===== config.mk =====
export PLATFORM = ihp-sg13g2
export DESIGN_NAME = fu_issue_unit
export DESIGN_NICKNAME = d
export VERILOG_FILES = /design/src/rtl/issue_pkg.sv /design/src/rtl/fu_slot.sv /design/src/rtl/fu_issue_unit.sv
export SDC_FILE = /design/constraint.sdc
export NUM_CORES = 1
export LEC_CHECK = 0
export BUFFER_PORTS_ARGS = -buffer_cell sg13g2_buf_4
export CORE_MARGIN = 22
export CORE_UTILIZATION = 34
export DETAILED_ROUTE_END_ITERATION = 16
export GPL_TIMING_DRIVEN = 0
export SYNTH_ARGS = -nofsm -noshare
export SYNTH_HDL_FRONTEND = slang
export SYNTH_HIERARCHICAL = 1
export SYNTH_SLANG_ARGS = --single-unit

===== constraint.sdc =====
create_clock -name clk -period 1.8 [get_ports clk]
set_input_delay 0.18 -clock clk [delete_from_list [all_inputs] [get_ports clk]]
set_output_delay 0.18 -clock clk [all_outputs]
set_load 0.01 [all_outputs]

===== src/rtl/issue_pkg.sv =====
// Shared constants and types for the functional-unit issue stage.
package issue_pkg;

    localparam int NUM_FU   = 3;
    localparam int FU_ALU0  = 0;
    localparam int FU_ALU1  = 1;
    localparam int FU_LS    = 2;

    localparam int DEF_ALU_LAT = 1;
    localparam int DEF_LS_LAT  = 3;

    typedef enum logic {
        FU_IDLE = 1'b0,
        FU_EXEC = 1'b1
    } fu_state_e;

endpackage


===== src/rtl/fu_slot.sv =====
// One functional-unit slot: IDLE/EXEC state, latency down-counter and the
// operand/destination registers that stay frozen until writeback is granted.
module fu_slot
    import issue_pkg::*;
#(
    parameter int LAT = 1
) (
    input  logic        clk,
    input  logic        reset,
    input  logic        accept,
    input  logic        grant,
    input  logic [31:0] a_in,
    input  logic [31:0] b_in,
    input  logic [3:0]  ctrl_in,
    input  logic [5:0]  prd_in,
    input  logic [5:0]  rob_in,
    input  logic        rw_in,
    output logic        idle,
    output logic        done,
    output logic        start,
    output logic [31:0] op_a,
    output logic [31:0] op_b,
    output logic [3:0]  ctrl,
    output logic [5:0]  prd,
    output logic [5:0]  rob,
    output logic        regwrite
);

    localparam logic [2:0] CNT_INIT = 3'(LAT - 1);

    fu_state_e   state_q, state_d;
    logic [2:0]  cnt_q, cnt_d;
    logic        start_q, start_d;
    logic [31:0] op_a_q, op_a_d;
    logic [31:0] op_b_q, op_b_d;
    logic [3:0]  ctrl_q, ctrl_d;
    logic [5:0]  prd_q, prd_d;
    logic [5:0]  rob_q, rob_d;
    logic        rw_q, rw_d;

    always_ff @(posedge clk or posedge reset) begin
        if (reset) begin
            state_q <= FU_IDLE;
            cnt_q   <= '0;
            start_q <= 1'b0;
            op_a_q  <= '0;
            op_b_q  <= '0;
            ctrl_q  <= '0;
            prd_q   <= '0;
            rob_q   <= '0;
            rw_q    <= 1'b0;
        end else begin
            state_q <= state_d;
            cnt_q   <= cnt_d;
            start_q <= start_d;
            op_a_q  <= op_a_d;
            op_b_q  <= op_b_d;
            ctrl_q  <= ctrl_d;
            prd_q   <= prd_d;
            rob_q   <= rob_d;
            rw_q    <= rw_d;
        end
    end

    always_comb begin
        state_d = state_q;
        cnt_d   = cnt_q;
        start_d = 1'b0;
        op_a_d  = op_a_q;
        op_b_d  = op_b_q;
        ctrl_d  = ctrl_q;
        prd_d   = prd_q;
        rob_d   = rob_q;
        rw_d    = rw_q;
        case (state_q)
            FU_IDLE: begin
                if (accept) begin
                    state_d = FU_EXEC;
                    cnt_d   = CNT_INIT;
                    start_d = 1'b1;
                    op_a_d  = a_in;
                    op_b_d  = b_in;
                    ctrl_d  = ctrl_in;
                    prd_d   = prd_in;
                    rob_d   = rob_in;
                    rw_d    = rw_in;
                end
            end
            FU_EXEC: begin
                // A done slot waits here with its outputs frozen until granted.
                if (cnt_q != 3'd0) begin
                    cnt_d = cnt_q - 3'd1;
                end else if (grant) begin
                    state_d = FU_IDLE;
                end
            end
            default: state_d = FU_IDLE;
        endcase
    end

    always_comb begin
        idle     = (state_q == FU_IDLE);
        done     = (state_q == FU_EXEC) && (cnt_q == 3'd0);
        start    = start_q;
        op_a     = op_a_q;
        op_b     = op_b_q;
        ctrl     = ctrl_q;
        prd      = prd_q;
        rob      = rob_q;
        regwrite = rw_q;
    end

endmodule


===== src/rtl/fu_issue_unit.sv =====
// Issue stage feeding two ALU slots and one load/store slot, with round-robin
// ALU selection and fixed-priority writeback. Optional ISSUE_STALL_CNT_EN adds stall_cnt.
module fu_issue_unit
    import issue_pkg::*;
#(
    parameter int ALU_LAT = DEF_ALU_LAT,
    parameter int LS_LAT  = DEF_LS_LAT
) (
    input  logic        clk,
    input  logic        reset,
    input  logic        in_valid,
    output logic        in_ready,
    input  logic [3:0]  in_alu_ctrl,
    input  logic [5:0]  in_prd,
    input  logic [5:0]  in_rob,
    input  logic [31:0] in_rs1_val,
    input  logic [31:0] in_rs2_val,
    input  logic [31:0] in_imm,
    input  logic        in_alusrc,
    input  logic        in_ls,
    input  logic        in_regwrite,
    output logic [2:0]  fu_start,
    output logic [95:0] fu_op_a,
    output logic [95:0] fu_op_b,
    output logic [11:0] fu_ctrl,
    output logic        wb_valid,
    output logic [5:0]  wb_prd,
    output logic [5:0]  wb_rob,
    output logic        wb_regwrite
`ifdef ISSUE_STALL_CNT_EN
    ,
    output logic [15:0] stall_cnt
`endif
);

    logic        rr_q, rr_d;
    logic [2:0]  fu_idle, fu_done, fu_grant, fu_accept;
    logic [31:0] slot_op_a [NUM_FU];
    logic [31:0] slot_op_b [NUM_FU];
    logic [3:0]  slot_ctrl [NUM_FU];
    logic [5:0]  slot_prd  [NUM_FU];
    logic [5:0]  slot_rob  [NUM_FU];
    logic [2:0]  slot_rw;
    logic        is_nop, alu_sel, target_free, take;
    logic [31:0] op_b_sel;

    always_ff @(posedge clk or posedge reset) begin
        if (reset) rr_q <= 1'b0;
        else       rr_q <= rr_d;
    end

    always_comb begin
        is_nop      = (in_alu_ctrl == 4'd0);
        alu_sel     = fu_idle[rr_q] ? rr_q : ~rr_q;
        target_free = in_ls ? fu_idle[FU_LS] : (fu_idle[FU_ALU0] | fu_idle[FU_ALU1]);
        in_ready    = !reset && (is_nop || target_free);
        // A no-op is consumed here and never reaches a slot or the pointer.
        take        = in_valid && in_ready && !is_nop;
        op_b_sel    = in_alusrc ? in_imm : in_rs2_val;
        fu_accept   = '0;
        rr_d        = rr_q;
        if (take) begin
            if (in_ls) begin
                fu_accept[FU_LS] = 1'b1;
            end else begin
                if (alu_sel) fu_accept[FU_ALU1] = 1'b1;
                else         fu_accept[FU_ALU0] = 1'b1;
                rr_d = ~alu_sel;
            end
        end
    end

    always_comb begin
        fu_grant = '0;
        if      (fu_done[FU_LS])   fu_grant[FU_LS]   = 1'b1;
        else if (fu_done[FU_ALU0]) fu_grant[FU_ALU0] = 1'b1;
        else if (fu_done[FU_ALU1]) fu_grant[FU_ALU1] = 1'b1;
        wb_valid    = |fu_done;
        wb_prd      = '0;
        wb_rob      = '0;
        wb_regwrite = 1'b0;
        for (int k = 0; k < NUM_FU; k++) begin
            if (fu_grant[k]) begin
                wb_prd      = slot_prd[k];
                wb_rob      = slot_rob[k];
                wb_regwrite = slot_rw[k];
            end
        end
    end

    for (genvar k = 0; k < NUM_FU; k++) begin : g_slot
        fu_slot #(
            .LAT((k == FU_LS) ? LS_LAT : ALU_LAT)
        ) u_slot (
            .clk      (clk),
            .reset    (reset),
            .accept   (fu_accept[k]),
            .grant    (fu_grant[k]),
            .a_in     (in_rs1_val),
            .b_in     (op_b_sel),
            .ctrl_in  (in_alu_ctrl),
            .prd_in   (in_prd),
            .rob_in   (in_rob),
            .rw_in    (in_regwrite),
            .idle     (fu_idle[k]),
            .done     (fu_done[k]),
            .start    (fu_start[k]),
            .op_a     (slot_op_a[k]),
            .op_b     (slot_op_b[k]),
            .ctrl     (slot_ctrl[k]),
            .prd      (slot_prd[k]),
            .rob      (slot_rob[k]),
            .regwrite (slot_rw[k])
        );
        assign fu_op_a[32*k +: 32] = slot_op_a[k];
        assign fu_op_b[32*k +: 32] = slot_op_b[k];
        assign fu_ctrl[4*k +: 4]   = slot_ctrl[k];
    end

`ifdef ISSUE_STALL_CNT_EN
    logic [15:0] stall_cnt_q, stall_cnt_d;

    always_ff @(posedge clk or posedge reset) begin
        if (reset) stall_cnt_q <= '0;
        else       stall_cnt_q <= stall_cnt_d;
    end

    always_comb begin
        stall_cnt_d = stall_cnt_q;
        if (in_valid && !in_ready && (stall_cnt_q != 16'hFFFF)) begin
            stall_cnt_d = stall_cnt_q + 16'd1;
        end
    end

    assign stall_cnt = stall_cnt_q;
`endif

endmodule


== Yosys cells after proc, flatten, opt, wreduce, memory -nomap -nowiden ==
Index checks and enable logic that the tools add are counted.
Storage, ports and cells
  bits in registers: 259
  input bits: 118
  output and inout bits: 222
Operators by class
  mux-type cells: 48
  add/sub/neg operators: 3
  reductions and logical operators: 24
  $lt $le $gt $ge: 1
  equality and inequality tests: 6
  bitwise operators: 7
Operators by type and width (number)
  2-to-1 mux 6 bit: 6
  2-to-1 mux 32 bit: 1
  2-to-1 mux 1 bit: 26
  2-to-1 mux 3 bit: 7
  one-hot mux 3 bit (2 select lines): 3
  AND reduction 2 bit: 7
  != test 2 bit, second input constant: 6
  logical NOT 3 bit: 3
  nonzero test 3 bit: 3
  subtractor 3 x 1 -> 3 bit, second input constant: 3
  logical AND 1 bit: 6
  NOT 1 bit: 6
  one-hot mux 1 bit (2 select lines): 3
  logical NOT 4 bit: 1
  2-to-1 mux 2 bit: 2
  < comparator 1 x 3 -> 1 bit, second input constant: 1
  OR reduction 3 bit: 1
  logical NOT 1 bit: 2
  logical OR 1 bit: 1
  OR 1 bit: 1

== Depth between registers and ports, before layout ==
Gate-level depths: netlist (run 1).
  word-level depth: 10
  mapped depth: 9
  mapped depth without buffers: 7

== Modules after synthesis ==
Netlist (run 1), hierarchy kept.
By module, submodules not included
  fu_slot (g_slot[0].u_slot ...): times used 2, area an instance 6214.3 um^2, cells each 194
  fu_slot (g_slot[2].u_slot): times used 1, area an instance 6212.5 um^2, cells each 194
  fu_issue_unit: times used 1, area an instance 1313.2 um^2, cells each 104

== Worst setup path after synthesis (run 1) ==
Ideal clock, no wire load.
  kind: input port to flip-flop
  start point: in in_valid
  end point: reg g_slot[1].u_slot.op_b_q[10]
  required time: 1678 ps
  path buffers: 2
  library setup time: 122 ps
  stages: 7
  path slack: 556 ps
  data arrival time: 1123 ps
  cells stage by stage: nor2b_1 > nand4_1 > a21oi_1 > nor2b_2 > buf_16 > buf_16 > mux2_1
Between the ends
  word-level cells in the longest chain between the ends: 4
RTL lines
  start: declaration: RTL line fu_issue_unit.sv:11  | input logic in_valid,
  logical AND 1 bit (2 in a row): RTL line fu_issue_unit.sv:58  | take = in_valid && in_ready && !is_nop;
  2-to-1 mux 3 bit: RTL line fu_issue_unit.sv:62  | if (take) begin
  via fu_accept[1]: RTL line fu_issue_unit.sv:37  | logic [2:0] fu_idle, fu_done, fu_grant, fu_accept;
  AND reduction 2 bit (no source line)
  end signal: assignment: RTL line fu_slot.sv:57  | op_b_q <= op_b_d;
  end: declaration: RTL line fu_slot.sv:35  | logic [31:0] op_b_q, op_b_d;
The timed path passes the listed nets, and every way through them passes these cells.
A chain may end at the register's enable or synchronous reset.

== Worst setup path in the final report (run 1) ==
  start point: reg g_slot[1].u_slot.cnt_q[1]
  end point: out wb_prd[2]
Between the ends
  word-level cells in the longest chain between the ends: 7
RTL lines
  start: declaration: RTL line fu_slot.sv:32  | logic [2:0] cnt_q, cnt_d;
  start signal: assignment: RTL line fu_slot.sv:54  | cnt_q <= cnt_d;
  logical NOT 3 bit: RTL line fu_slot.sv:103  | done = (state_q == FU_EXEC) && (cnt_q == 3'd0);
  logical AND 1 bit: RTL line fu_slot.sv:103
  via fu_done[1]: RTL line fu_issue_unit.sv:37
  2-to-1 mux 1 bit: RTL line fu_issue_unit.sv:77  | else if (fu_done[FU_ALU1]) fu_grant[FU_ALU1] = 1'b1;
  2-to-1 mux 1 bit: RTL line fu_issue_unit.sv:76  | else if (fu_done[FU_ALU0]) fu_grant[FU_ALU0] = 1'b1;
  2-to-1 mux 2 bit: RTL line fu_issue_unit.sv:75  | if (fu_done[FU_LS]) fu_grant[FU_LS] = 1'b1;
  2-to-1 mux 6 bit (2 in a row): RTL line fu_issue_unit.sv:83  | if (fu_grant[k]) begin
  end: declaration: RTL line fu_issue_unit.sv:27  | output logic [5:0] wb_prd,
The timed path passes the listed nets, and every way through them passes these cells.

==> results of run 1 <==
power groups by stage:
| stage | combinational, mW | clock (mW) | sequential, mW |
|---|---|---|---|
| finish | 6.75 | 5.44 | 12.6 |
| global route | 7.23 | 5.71 | 12.8 |
| CTS | 6.80 | 5.50 | 12.6 |
| detailed placement | 6.80 | 0 | 12.6 |
| global placement | 6.61 | 0 | 12.6 |
| floorplan | 2.35 | 0 | 12.8 |
stage by stage:
stage                     util [%]  hold slack (ns)  instance area [um2]
after global placement        43.2            0.309                24900
after CTS                     47.9           0.0453                27600
final                         48.1           0.0775                27700
after global routing          48.1           0.0299                27700
after floorplan                  -            0.298                20000
after detailed placement      44.1            0.310                25400
how the worst max path moves through the flow:
| stage | cells past startpoint | end | slack, ns |
|---|---|---|---|
| 2_1_floorplan | 7 | g_slot[1].u_slot/op_b[10]$_DFFE_PP0P_ | 0.56 |
| 3_3_place_gp | 2 | g_slot[1].u_slot/op_a[0]$_DFFE_PP0P_ | 0.004 |
| 3_5_place_dp | 10 | g_slot[1].u_slot/op_b[21]$_DFFE_PP0P_ | -0.75 |
| 4_1_cts | 9 | wb_prd[2] | 0.002 |
| 5_1_grt | 9 | wb_prd[2] | -0.02 |
| 6_report | 9 | wb_prd[2] | 0.11 |
cells in the final DEF (no fill, tap or decap), types with 9 or more instances in the layout:
master	count
nor2b_1	9
buf_8	21
a22oi_1	14
mux2_1	268
o21ai_1	21
dfrbpq_1	259
buf_16	62
buf_1	61
mux2_2	9
buf_2	26
nand2_1	20
buf_4	342
layout make-up:
type                    instances  area share (%)
plain buffers                  37            4.42
clock buffers                  50            7.47
inverters                       9           0.196
multi-input cells             381            21.8
flip-flops and latches        259            45.7
repair buffers                425            20.4
repair_timing:
action                     in CTS  in global routing
pin swaps                       2                  6
gates resized for setup        31                 16
gates cloned                    0                  0
setup buffers                   4                  6
setup endpoints to repair     182                134
critical path, delay by kind of cell, from the launching register on:
kind                   cells  cell delay, ns
AO/OA/AOI/OAI              2            0.22
buffers and inverters      3            0.36
flip-flops                 1            0.21
AND/OR/NAND/NOR            4            0.42
flip-flops by register name, summed over array words and instances, names as in the netlist:
signal                  flops
g_slot.u_slot/op_a         96
g_slot.u_slot/op_b         96
g_slot.u_slot/prd          18
g_slot.u_slot/rob          18
g_slot.u_slot/ctrl         12
g_slot.u_slot/cnt_q         9
g_slot.u_slot/regwrite      3
g_slot.u_slot/start         3
g_slot.u_slot/state_q       3
rr_q                        1
layer usage:
layer | routed length (um) | up-vias
Metal5 | 0 | -
Metal4 | 126 | 0
Metal3 | 25200 | 16
Metal2 | 25500 | 3378
Metal1 | - | 3602
logic make-up (layout without fill, tap and decap cells):
family / Yosys count / after routing
and+or+nand+nor: 63 / 63
buffers and inverters: 46 / 521
muxes: 277 / 277
DFF: 259 / 259
AOI/OAI and AO/OA: 41 / 41
==> metrics.md, run 1 <==
| Metric | Value |
|---|---|
| Outcome | `finished clean` |
| Reg2Reg Setup Slack | `0.12 ns` |
| Period minus WS final | `~1.7 ns` |
| Die area | `between 0.08 and 0.09 mm2` |
| Final Hold Fails | `0` |
| Final Non-Filler Cells | `~1200` |
| Post-synth top cells | `mux2_1, dfrbpq_1, buf_16, nand2_1, o21ai_1` |
| # DRC | `0` |
| Most frequent cell after synthesis | `mux2_1` |
| CTS Sinks | `approximately 260` |
| Setup ws final | `~0.11 ns` |
| Simple-Gate Fraction of Synth Area | `between 2 and 3%` |
| Switching part of the total | `21.6%` |
| # IOs | `340` |
| Cts-stage hold buffer count | `0` |
| H-tree Lvls | `3` |
| DRT Wirelength | `50800 um` |
| Gate power share | `a little over a quarter` |
| Syn avg cell area | `~29 um2` |
| Worst-Margin Slew | `slightly below 0.3 ns` |
| Mux contribution to synthesized area | `around a quarter` |
| Max Cap Violations | `0` |
| TritonRoute pass-1 iters | `4` |
| Layout fillers | `about 3000` |
| Compound-Gate Fraction of Synth Area | `2.04%` |
| Area Growth Syn to Fin | `39.0%` |
| Antenna-violating nets left | `0` |
| CTS tree | `built` |
| Metal3 Resource Use GR | `between 10 and 15%` |
| Vias in the first global route | `about 8200` |
| Final Setup Violations | `0` |
| Core area | `a little under 0.06 mm2` |
| DR iter-0 viols | `185` |
| LEAKAGE | `between 2000 and 2500 nW` |
| Busiest grt layer | `Metal2` |
| DR WL/cell | `43.7 um` |
| GRT Total Usage | `~8%` |
| Sequential-to-total area share from yosys stat | `between 60% and 70%` |
| CP max-delay cell | `dfrbpq_1` |
| Post-synthesis cell count | `approximately 700` |
| Synth top area cells | `dfrbpq_1, mux2_1, buf_16` |
| Hold Path Stages | `2` |
| Worst setup path category | `register to output port` |
| Largest net degree at the start of global routing | `9` |
| Slew HR | `roughly nine tenths` |
| CP Capture Type | `output port` |
| Synth unique cells | `26` |
| Area share of the largest cell type after synthesis | `approximately 64%` |
| Clock latency on the worst-skew pair | `0.30 ns` |
| CP cell instances | `nor2_2 -> nand2_2 -> nor2_2 -> nor2b_2 -> buf_8 -> buf_4 -> a22oi_1 -> o21ai_1 -> buf_4` |
| Crit share post-route | `93.9%` |
| Setup crit start | `g_slot[1].u_slot/cnt_q[1]$_DFFE_PP0P_` |
| Required time worst endpoint | `roughly 1.6 ns` |
| Type of origin of the critical path | `register` |
| Hpwl dp | `40700 um` |
| Largest family of logic cells by synthesized area | `multiplexers` |
| Max Fclk | `between 500 and 600 MHz` |
| Yosys warning count | `6` |
| Post-layout net count | `between 1000 and 1500` |
| Multi-input logic area | `around 0.006 mm2` |
| Final setup TNS | `0 ns` |
| Cells after DPL | `roughly 1100` |
| Hold Path Class | `input pin to register` |
| Worst hold start | `in_rs1_val[14]` |
| Clock buffer depth | `3` |
| Tap Count | `0` |
| Max-fanout violation count | `0` |
| Internal power | `19.4 mW` |
| Post-Place Setup Slack | `-0.750 ns` |
| FF/Latch Area | `about 0.013 mm2` |
| N_diodes | `0` |
| Worst R2R Path Depth | `8` |
| Port bufs | `about 340` |
| CTS clk-pin slew, worst paths | `0.03 ns` |
| FP Rows | `63` |
| Flops & latches, synth | `between 200 and 300` |
| Area leader, netlist | `dfrbpq_1` |
| Initial Util | `between 30 and 40%` |
| Vias | `roughly 7000` |
| Gr ovfl total | `0` |
| Metal4 usage | `0%` |
| Gpl congestion | `about 0.60` |
| Global-route wire length before repair | `just over 70000 um` |
| Die Ht | `286 um` |
| Root buf cell | `buf_8` |
| Synthesized cell area | `0.0200 mm2` |
| Critical Path Max Stage Delay | `about 0.21 ns` |
| Max-slew violation count | `0` |
| Fin Clk Skew | `between 0.005 and 0.006 ns` |
| WHS Endpoint | `g_slot[0].u_slot/op_a[14]$_DFFE_PP0P_` |
| Vias per std cell | `~6` |
| Number of buffers created by CTS | `42` |
| Worst EP arrival | `1.51 ns` |
| RR Endpoint | `g_slot[0].u_slot/op_a[27]$_DFFE_PP0P_` |
| Sequential share of power | `between 50% and 60%` |
| Metal2 Usage GRT | `17.9%` |
| R2r startpoint | `g_slot[0].u_slot/state_q$_DFF_PP0_` |
| Most used DFF post-synth | `dfrbpq_1` |
| Total power | `between 20 and 25 mW` |
| P_sw | `approximately 5.4 mW` |
| Power Density | `around 890 mW/mm2` |
| Critical-path maximum fanout | `8` |
| Clock power frac | `about 22%` |
| Share of layout cells above drive strength 1 | `approximately 41%` |
| Initial antenna violation count | `0` |
| Peak VDD IR | `slightly below 0.009 V` |
| Syn nets | `804` |
| Area share of xor/xnor cells in the synthesized design | `0%` |
| Die X-Extent | `286 um` |
Note: power is estimated with default switching activity, not from simulation.
==> inputs of run 2 (changes only) <==
--- a/config.mk
+++ b/config.mk
@@ -6,10 +6,13 @@
 export NUM_CORES = 1
 export LEC_CHECK = 0
 export BUFFER_PORTS_ARGS = -buffer_cell sg13g2_buf_4
+export CELL_PAD_IN_SITES_DETAIL_PLACEMENT = 2
+export CELL_PAD_IN_SITES_GLOBAL_PLACEMENT = 2
 export CORE_MARGIN = 22
 export CORE_UTILIZATION = 34
 export DETAILED_ROUTE_END_ITERATION = 16
 export GPL_TIMING_DRIVEN = 0
+export PLACE_DENSITY_LB_ADDON = 0.1
 export SYNTH_ARGS = -nofsm -noshare
 export SYNTH_HDL_FRONTEND = slang
 export SYNTH_HIERARCHICAL = 1
==> run 2 against run 1 <==
  * Critical path depth unchanged
  * Design area increased by 0.15%
  * Non-clock buffer count increased by 3
  * Setup slack improved by 0.010 ns
==> metrics.md, run 2 (synthesis results as in run 1) <==
| Metric | Value |
|---|---|
| Outcome | `finished clean` |
| Post-Place Setup Slack | `-0.619 ns (+0.131 ns)` |
| Worst-Margin Slew | `0.320 ns (+0.0247 ns)` |
| Fin Clk Skew | `0.00631 ns (+0.000682 ns)` |
| CTS clk-pin slew, worst paths | `0.03 ns (about the same)` |
| Period minus WS final | `1.68 ns (-0.0100 ns)` |
| Total power | `24.9 mW (+0.46%)` |
| Final Hold Fails | `0 (unchanged)` |
| Critical Path Max Stage Delay | `0.21 ns (about the same)` |
| Area Growth Syn to Fin | `39.2%` |
| Vias per std cell | `6.12 (+1.5%)` |
| Tap Count | `0 (unchanged)` |
| TritonRoute pass-1 iters | `4 (unchanged)` |
| N_diodes | `0 (unchanged)` |
| Area after DPL | `0.0254 mm2 (about the same)` |
| Vias | `7120 (+1.8%)` |
| H-tree Lvls | `3 (unchanged)` |
| FP Rows | `63 (unchanged)` |
| Slew HR | `87.2% (-0.99 points)` |
| Critical-path maximum fanout | `8 (unchanged)` |
| Max Cap Violations | `0 (unchanged)` |
| # DRC | `0 (unchanged)` |
| Routed wl Metal3 | `24200 um (-3.8%)` |
| Core area | `0.0576 mm2 (unchanged)` |
| Clock buffer depth | `3 (unchanged)` |
| Initial antenna violation count | `0 (unchanged)` |
| Global-route wire length before repair | `75900 um (+6.3%)` |
| CTS tree | `built` |
| Worst setup path category | `register to output port` |
| Crit share post-route | `93.3% (-0.56 points)` |
| Delay-heaviest family, CP | `buffers and inverters` |
| Type of origin of the critical path | `register` |
| DR WL/cell | `46.4 um (+6.2%)` |
| Setup ws final | `0.120 ns (+0.0100 ns)` |
| Commonest non-fill, non-tap cells in the layout | `buf_4, mux2_1, dfrbpq_1` |
| GRT Total Usage | `8.59% (+0.57 points)` |
| Vias in the first global route | `8505 (+3.5%)` |
| Final Setup Violations | `0 (unchanged)` |
| CP Capture Type | `output port` |
| Cts-stage hold buffer count | `0 (unchanged)` |
| Max-fanout violation count | `0 (unchanged)` |
| Hpwl dp | `43300 um (+6.4%)` |
| Peak VDD IR | `0.0121 V (+38%)` |
| Port bufs | `338 (unchanged)` |
| Commonest non-fill, non-tap cell in the layout | `buf_4` |
| Largest net degree at the start of global routing | `9 (unchanged)` |
| Max-slew violation count | `0 (unchanged)` |
| Final design utilization | `48.2% (+0.072 points)` |
| CP dominant cell by count | `buf_4` |
| CTS Sinks | `259 (unchanged)` |
| Die X-Extent | `286 um (unchanged)` |
| Worst R2R Path Depth | `9 (+1)` |
| Required time worst endpoint | `1.62 ns (about the same)` |
| Routed length on Metal2 | `29600 um (+16%)` |
| Max Fclk | `595 MHz (+0.60%)` |
| DRT Wirelength | `54100 um (+6.5%)` |
| Final setup TNS | `0 ns (unchanged)` |
| Number of buffers created by CTS | `42 (unchanged)` |
| Worst path bufs/invs | `5 (+2)` |
| Gpl congestion | `0.581 (-3.7%)` |
| Metal4 routed WL | `224 um (+78%)` |
| Hold Path Stages | `2 (unchanged)` |
| Worst EP arrival | `1.50 ns (about the same)` |
| Gr ovfl total | `0 (unchanged)` |
| Power Density | `896 mW/mm2 (+0.31%)` |
| DR iter-0 viols | `237 (+28%)` |
| Clock latency on the worst-skew pair | `0.30 ns (about the same)` |
| Die Ht | `286 um (unchanged)` |
| Hold Path Class | `input pin to register` |
| CP cell instances | `nor2_2 -> nand2_2 -> nor2_2 -> buf_2 -> buf_4 -> buf_2 -> buf_4 -> o21ai_1 -> buf_4` |
| Antenna-violating nets left | `0 (unchanged)` |
| Root buf cell | `buf_8` |
| Top sig layer | `Metal4` |
| CP max-delay cell | `dfrbpq_1` |
| Die area | `0.0819 mm2 (unchanged)` |
| Post-layout net count | `1276 (+0.24%)` |
| Post-route cell area | `0.0278 mm2 (+0.15%)` |
| Initial Util | `34.6% (unchanged)` |
| Share of layout cells above drive strength 1 | `41.2% (+0.24 points)` |
| LEAKAGE | `2130 nW (-1.6%)` |
| # IOs | `340 (unchanged)` |
| Crit path depth | `9 (unchanged)` |
==> run 2: repair_timing <==
action	in CTS	in global routing
pin swaps	1	5
setup buffers	5	5
resized for setup	34	20
hold endpoints to repair	0	0
setup endpoints to repair	137	116
==> run 2: routing by layer <==
| layer | global-route usage, % | vias to the layer above |
|---|---|---|
| Metal1 | - | 3619 |
| Metal2 | 21.2 | 3490 |
| Metal3 | 13.9 | 11 |
| Metal4 | 0 | 0 |
| Metal5 | 0 | - |
==> run 2: area by class of cell <==
cell class / instances / area [um2]
plain buffers: 37 / 1220
inverters: 9 / 58.1
repair buffers: 428 / 5680
multi-input cells: 381 / 6050
flip-flops and latches: 259 / 12700
clock buffers: 50 / 2070
fillers: 3279 / 29800
==> run 2: worst paths after layout <==
kind	from	endpoint	slack, ns
worst max-delay path	g_slot[2].u_slot/cnt_q[1]$_DFFE_PP0P_	wb_rob[3]	0.12
worst min-delay path	in_rs1_val[25]	g_slot[1].u_slot/op_a[25]$_DFFE_PP0P_	0.07
worst max register to register	g_slot[1].u_slot/state_q$_DFF_PP0_	g_slot[1].u_slot/op_a[0]$_DFFE_PP0P_	0.14
worst min register to register	g_slot[2].u_slot/prd[1]$_DFFE_PP0P_	g_slot[2].u_slot/prd[1]$_DFFE_PP0P_	0.32
max in group asynchronous	reset	g_slot[0].u_slot/op_b[14]$_DFFE_PP0P_	0.50
min in group asynchronous	reset	rr_q$_DFFE_PP0P_	0.12
==> run 2: power breakdown <==
part | internal, mW | switching (mW)
Sequential | 11.5 | 1.03
Clock | 3.66 | 1.80
Combinational | 4.22 | 2.62
Total | 19.4 | 5.46
==> run 2: stage by stage <==
| stage | cells | hold slack (ns) |
|---|---|---|
| global route | 1164 | 0.0184 |
| CTS | 1159 | 0.0399 |
| floorplan | 686 | 0.298 |
| finish | 1164 | 0.0708 |
| global placement | 1024 | 0.308 |
| detailed placement | 1104 | 0.310 |
==> inputs of run 3 (changes only) <==
--- a/config.mk
+++ b/config.mk
@@ -6,7 +6,7 @@
 export NUM_CORES = 1
 export LEC_CHECK = 0
 export BUFFER_PORTS_ARGS = -buffer_cell sg13g2_buf_4
-export CELL_PAD_IN_SITES_DETAIL_PLACEMENT = 2
+export CELL_PAD_IN_SITES_DETAIL_PLACEMENT = 0
 export CELL_PAD_IN_SITES_GLOBAL_PLACEMENT = 2
 export CORE_MARGIN = 22
 export CORE_UTILIZATION = 34
==> run 3 against run 2 <==
  * Hold slack better by 0.0029 ns
  * Flip-flop and latch count unchanged
  * Power down 0.54%
  * Clock skew up 0.0076 ns
  * Critical endpoint is now g_slot[0].u_slot/op_b[30]$_DFFE_PP0P_
  * Setup slack worse by 0.0031 ns
  * Sequential power about the same
  * Highest routed layer unchanged
==> metrics.md, run 3 (synthesis results as in run 1) <==
| Metric | Value |
|---|---|
| FF/Latch Area | `0.0127 mm2 (unchanged)` |
| Global-route wire length before repair | `71800 um (-5.4%)` |
| Core area | `0.0576 mm2 (unchanged)` |
| LEAKAGE | `2160 nW (+1.2%)` |
| WHS Endpoint | `g_slot[2].u_slot/prd[2]$_DFFE_PP0P_` |
| GRT Total Usage | `8.16% (-0.43 points)` |
| Vias | `6957 (-2.3%)` |
| Area after DPL | `0.0254 mm2 (unchanged)` |
| R2r startpoint | `g_slot[0].u_slot/state_q$_DFF_PP0_` |
| Gate power share | `27.3% (-0.2 points)` |
| Metal4 usage | `0% (unchanged)` |
| Commonest non-fill, non-tap cells in the layout | `buf_4, mux2_1, dfrbpq_1` |
| Antenna-violating nets left | `0 (unchanged)` |
| H-tree Lvls | `3 (unchanged)` |
| Gpl congestion | `0.581 (unchanged)` |
| Critical Path Max Stage Delay | `0.22 ns (about the same)` |
| CTS Sinks | `259 (unchanged)` |
| Hold Path Class | `input pin to register` |
| Max Cap Violations | `0 (unchanged)` |
| Worst path bufs/invs | `5 (unchanged)` |
| Hold Path Stages | `2 (unchanged)` |
| Period minus WS final | `1.68 ns (+0.00312 ns)` |
| Worst setup path category | `register to register` |
| Busiest grt layer | `Metal2` |
| Number of buffers created by CTS | `42 (unchanged)` |
| Clock buffer depth | `3 (unchanged)` |
| Root buf cell | `buf_8` |
| Critical-path maximum fanout | `8 (unchanged)` |
| Peak VDD IR | `0.0125 V (+3.3%)` |
| Cts-stage hold buffer count | `0 (unchanged)` |
| Sequential share of power | `50.7% (+0.2 points)` |
| Final Hold Fails | `0 (unchanged)` |
| Vias in the first global route | `8246 (-3.0%)` |
| Worst hold slack | `0.0737 ns (+0.00291 ns)` |
| Initial Util | `34.6% (unchanged)` |
| Die X-Extent | `286 um (unchanged)` |
| CP dominant cell by count | `buf_16` |
| Metal3 Resource Use GR | `14.0% (+0.087 points)` |
| CTS tree | `built` |
| FP Rows | `63 (unchanged)` |
| Fin Clk Skew | `0.0139 ns (+0.00762 ns)` |
| Port bufs | `338 (unchanged)` |
| Vias per std cell | `5.99 (-2.0%)` |
| Slew HR | `86.3% (-0.90 points)` |
| DRT Wirelength | `51300 um (-5.2%)` |
| Max Fclk | `594 MHz (-0.19%)` |
| Max-fanout violation count | `0 (unchanged)` |
| Crit share post-route | `93.5% (+0.17 points)` |
| Reg2Reg Setup Slack | `0.12 ns (-0.02 ns)` |
| Die area | `0.0819 mm2 (unchanged)` |
| CP Capture Type | `register` |
| Final Setup Violations | `0 (unchanged)` |
| Initial antenna violation count | `0 (unchanged)` |
| Final setup TNS | `0 ns (unchanged)` |
| Worst R2R Path Depth | `9 (unchanged)` |
| Required time worst endpoint | `1.98 ns (+0.36 ns)` |
| Post-Place Setup Slack | `-0.602 ns (+0.0174 ns)` |
| Largest net degree at the start of global routing | `9 (unchanged)` |
| # IOs | `340 (unchanged)` |
| DR WL/cell | `44.2 um (-4.9%)` |
| Post-layout net count | `1273 (-0.24%)` |
| Internal power | `19.4 mW (about the same)` |
| Share of layout cells above drive strength 1 | `40.9% (-0.24 points)` |
| Max-slew violation count | `0 (unchanged)` |
| Clock power frac | `22.1% (about the same)` |
| Outcome | `finished clean` |
| Area Growth Syn to Fin | `39.0%` |
| Setup ws final | `0.117 ns (-0.00313 ns)` |
| Layout fillers | `3096 (-5.6%)` |
| Clock latency on the worst-skew pair | `0.31 ns (about the same)` |
| Type of origin of the critical path | `register` |
| CP cell instances | `inv_2 -> and4_1 -> and2_1 -> nor2b_2 -> buf_16 -> buf_4 -> buf_16 -> buf_2 -> mux2_1` |
| DR iter-0 viols | `248 (+4.6%)` |
| Post-route cell area | `0.0277 mm2 (-0.14%)` |
| TritonRoute pass-1 iters | `4 (unchanged)` |
| Switching part of the total | `21.5% (-0.40 points)` |
| Worst hold start | `in_prd[2]` |
| Die Ht | `286 um (unchanged)` |
| N_diodes | `0 (unchanged)` |
| Commonest non-fill, non-tap cell in the layout | `buf_4` |
| Delay-heaviest family, CP | `buffers and inverters` |
| Tap Count | `0 (unchanged)` |
| Worst-Margin Slew | `0.343 ns (+0.0225 ns)` |
| Metal2 Usage GRT | `19.2% (-2.1 points)` |
| CP max-delay cell | `dfrbpq_1` |
| CTS clk-pin slew, worst paths | `0.03 ns (about the same)` |
| Multi-input logic area | `0.00604 mm2 (-0.18%)` |
| Worst EP arrival | `1.87 ns (+0.37 ns)` |
| Gr ovfl total | `0 (unchanged)` |
| Power Density | `892 mW/mm2 (-0.39%)` |
| Hpwl dp | `41000 um (-5.3%)` |
| # DRC | `0 (unchanged)` |
| P_sw | `5.33 mW (-2.4%)` |
| RR Endpoint | `g_slot[0].u_slot/op_b[30]$_DFFE_PP0P_` |
## run 3: power by group through the flow
stage / combinational (mW) / sequential (mW) / clock (mW)
global placement: 6.68 / 12.6 / 0
finish: 6.75 / 12.5 / 5.46
floorplan: 2.35 / 12.8 / 0
CTS: 6.82 / 12.6 / 5.53
detailed placement: 6.84 / 12.5 / 0
global route: 7.25 / 12.8 / 5.72
## run 3: metrics by stage
step	power (mW)	instances	util, %
after floorplan	15.1	686	-
after global placement	19.3	1024	43.2
after detailed placement	19.4	1104	44.2
after CTS	24.9	1156	47.9
after global routing	25.7	1161	48.1
final	24.8	1161	48.1
## run 3: layout make-up
type,count,share of cell area (%)
plain buffers,37,4.40
clock buffers,50,7.47
inverters,9,0.209
multi-input cells,381,21.8
flip-flops and latches,259,45.8
repair buffers,425,20.4
## run 3: worst register-to-register path, stage by stage, from the launching register on
cell      delay (ns)
dfrbpq_1        0.22
inv_2           0.08
and4_1          0.16
and2_1          0.13
nor2b_2         0.20
buf_16          0.12
buf_4           0.18
buf_16          0.12
buf_2           0.16
mux2_1          0.19
## run 3: how the worst max path moves through the flow
| stage | slack [ns] | cells past startpoint | endpoint | startpoint |
|---|---|---|---|---|
| after CTS | 0.0002 | 9 | g_slot[1].u_slot/op_b[12]$_DFFE_PP0P_ | g_slot[1].u_slot/state_q$_DFF_PP0_ |
| after detailed placement | -0.60 | 10 | g_slot[0].u_slot/op_a[6]$_DFFE_PP0P_ | in_valid |
| after floorplan | 0.56 | 7 | g_slot[1].u_slot/op_b[10]$_DFFE_PP0P_ | in_valid |
| after global routing | -0.01 | 8 | g_slot[1].u_slot/op_a[27]$_DFFE_PP0P_ | g_slot[1].u_slot/state_q$_DFF_PP0_ |
| final | 0.12 | 9 | g_slot[0].u_slot/op_b[30]$_DFFE_PP0P_ | g_slot[0].u_slot/state_q$_DFF_PP0_ |
| after global placement | -0.09 | 2 | g_slot[2].u_slot/op_a[5]$_DFFE_PP0P_ | reset |
## run 3: timing repair
action,in CTS,in global routing
pin swaps,2,5
setup buffers,2,5
gates resized for setup,29,19
setup endpoints to repair,136,125
## run 3: metal layers
metal / vias to the layer above / wire length (um)
Metal4: 0 / 136
Metal1: 3612 / -
Metal2: 3337 / 26900
Metal5: - / 0
Metal3: 8 / 24200
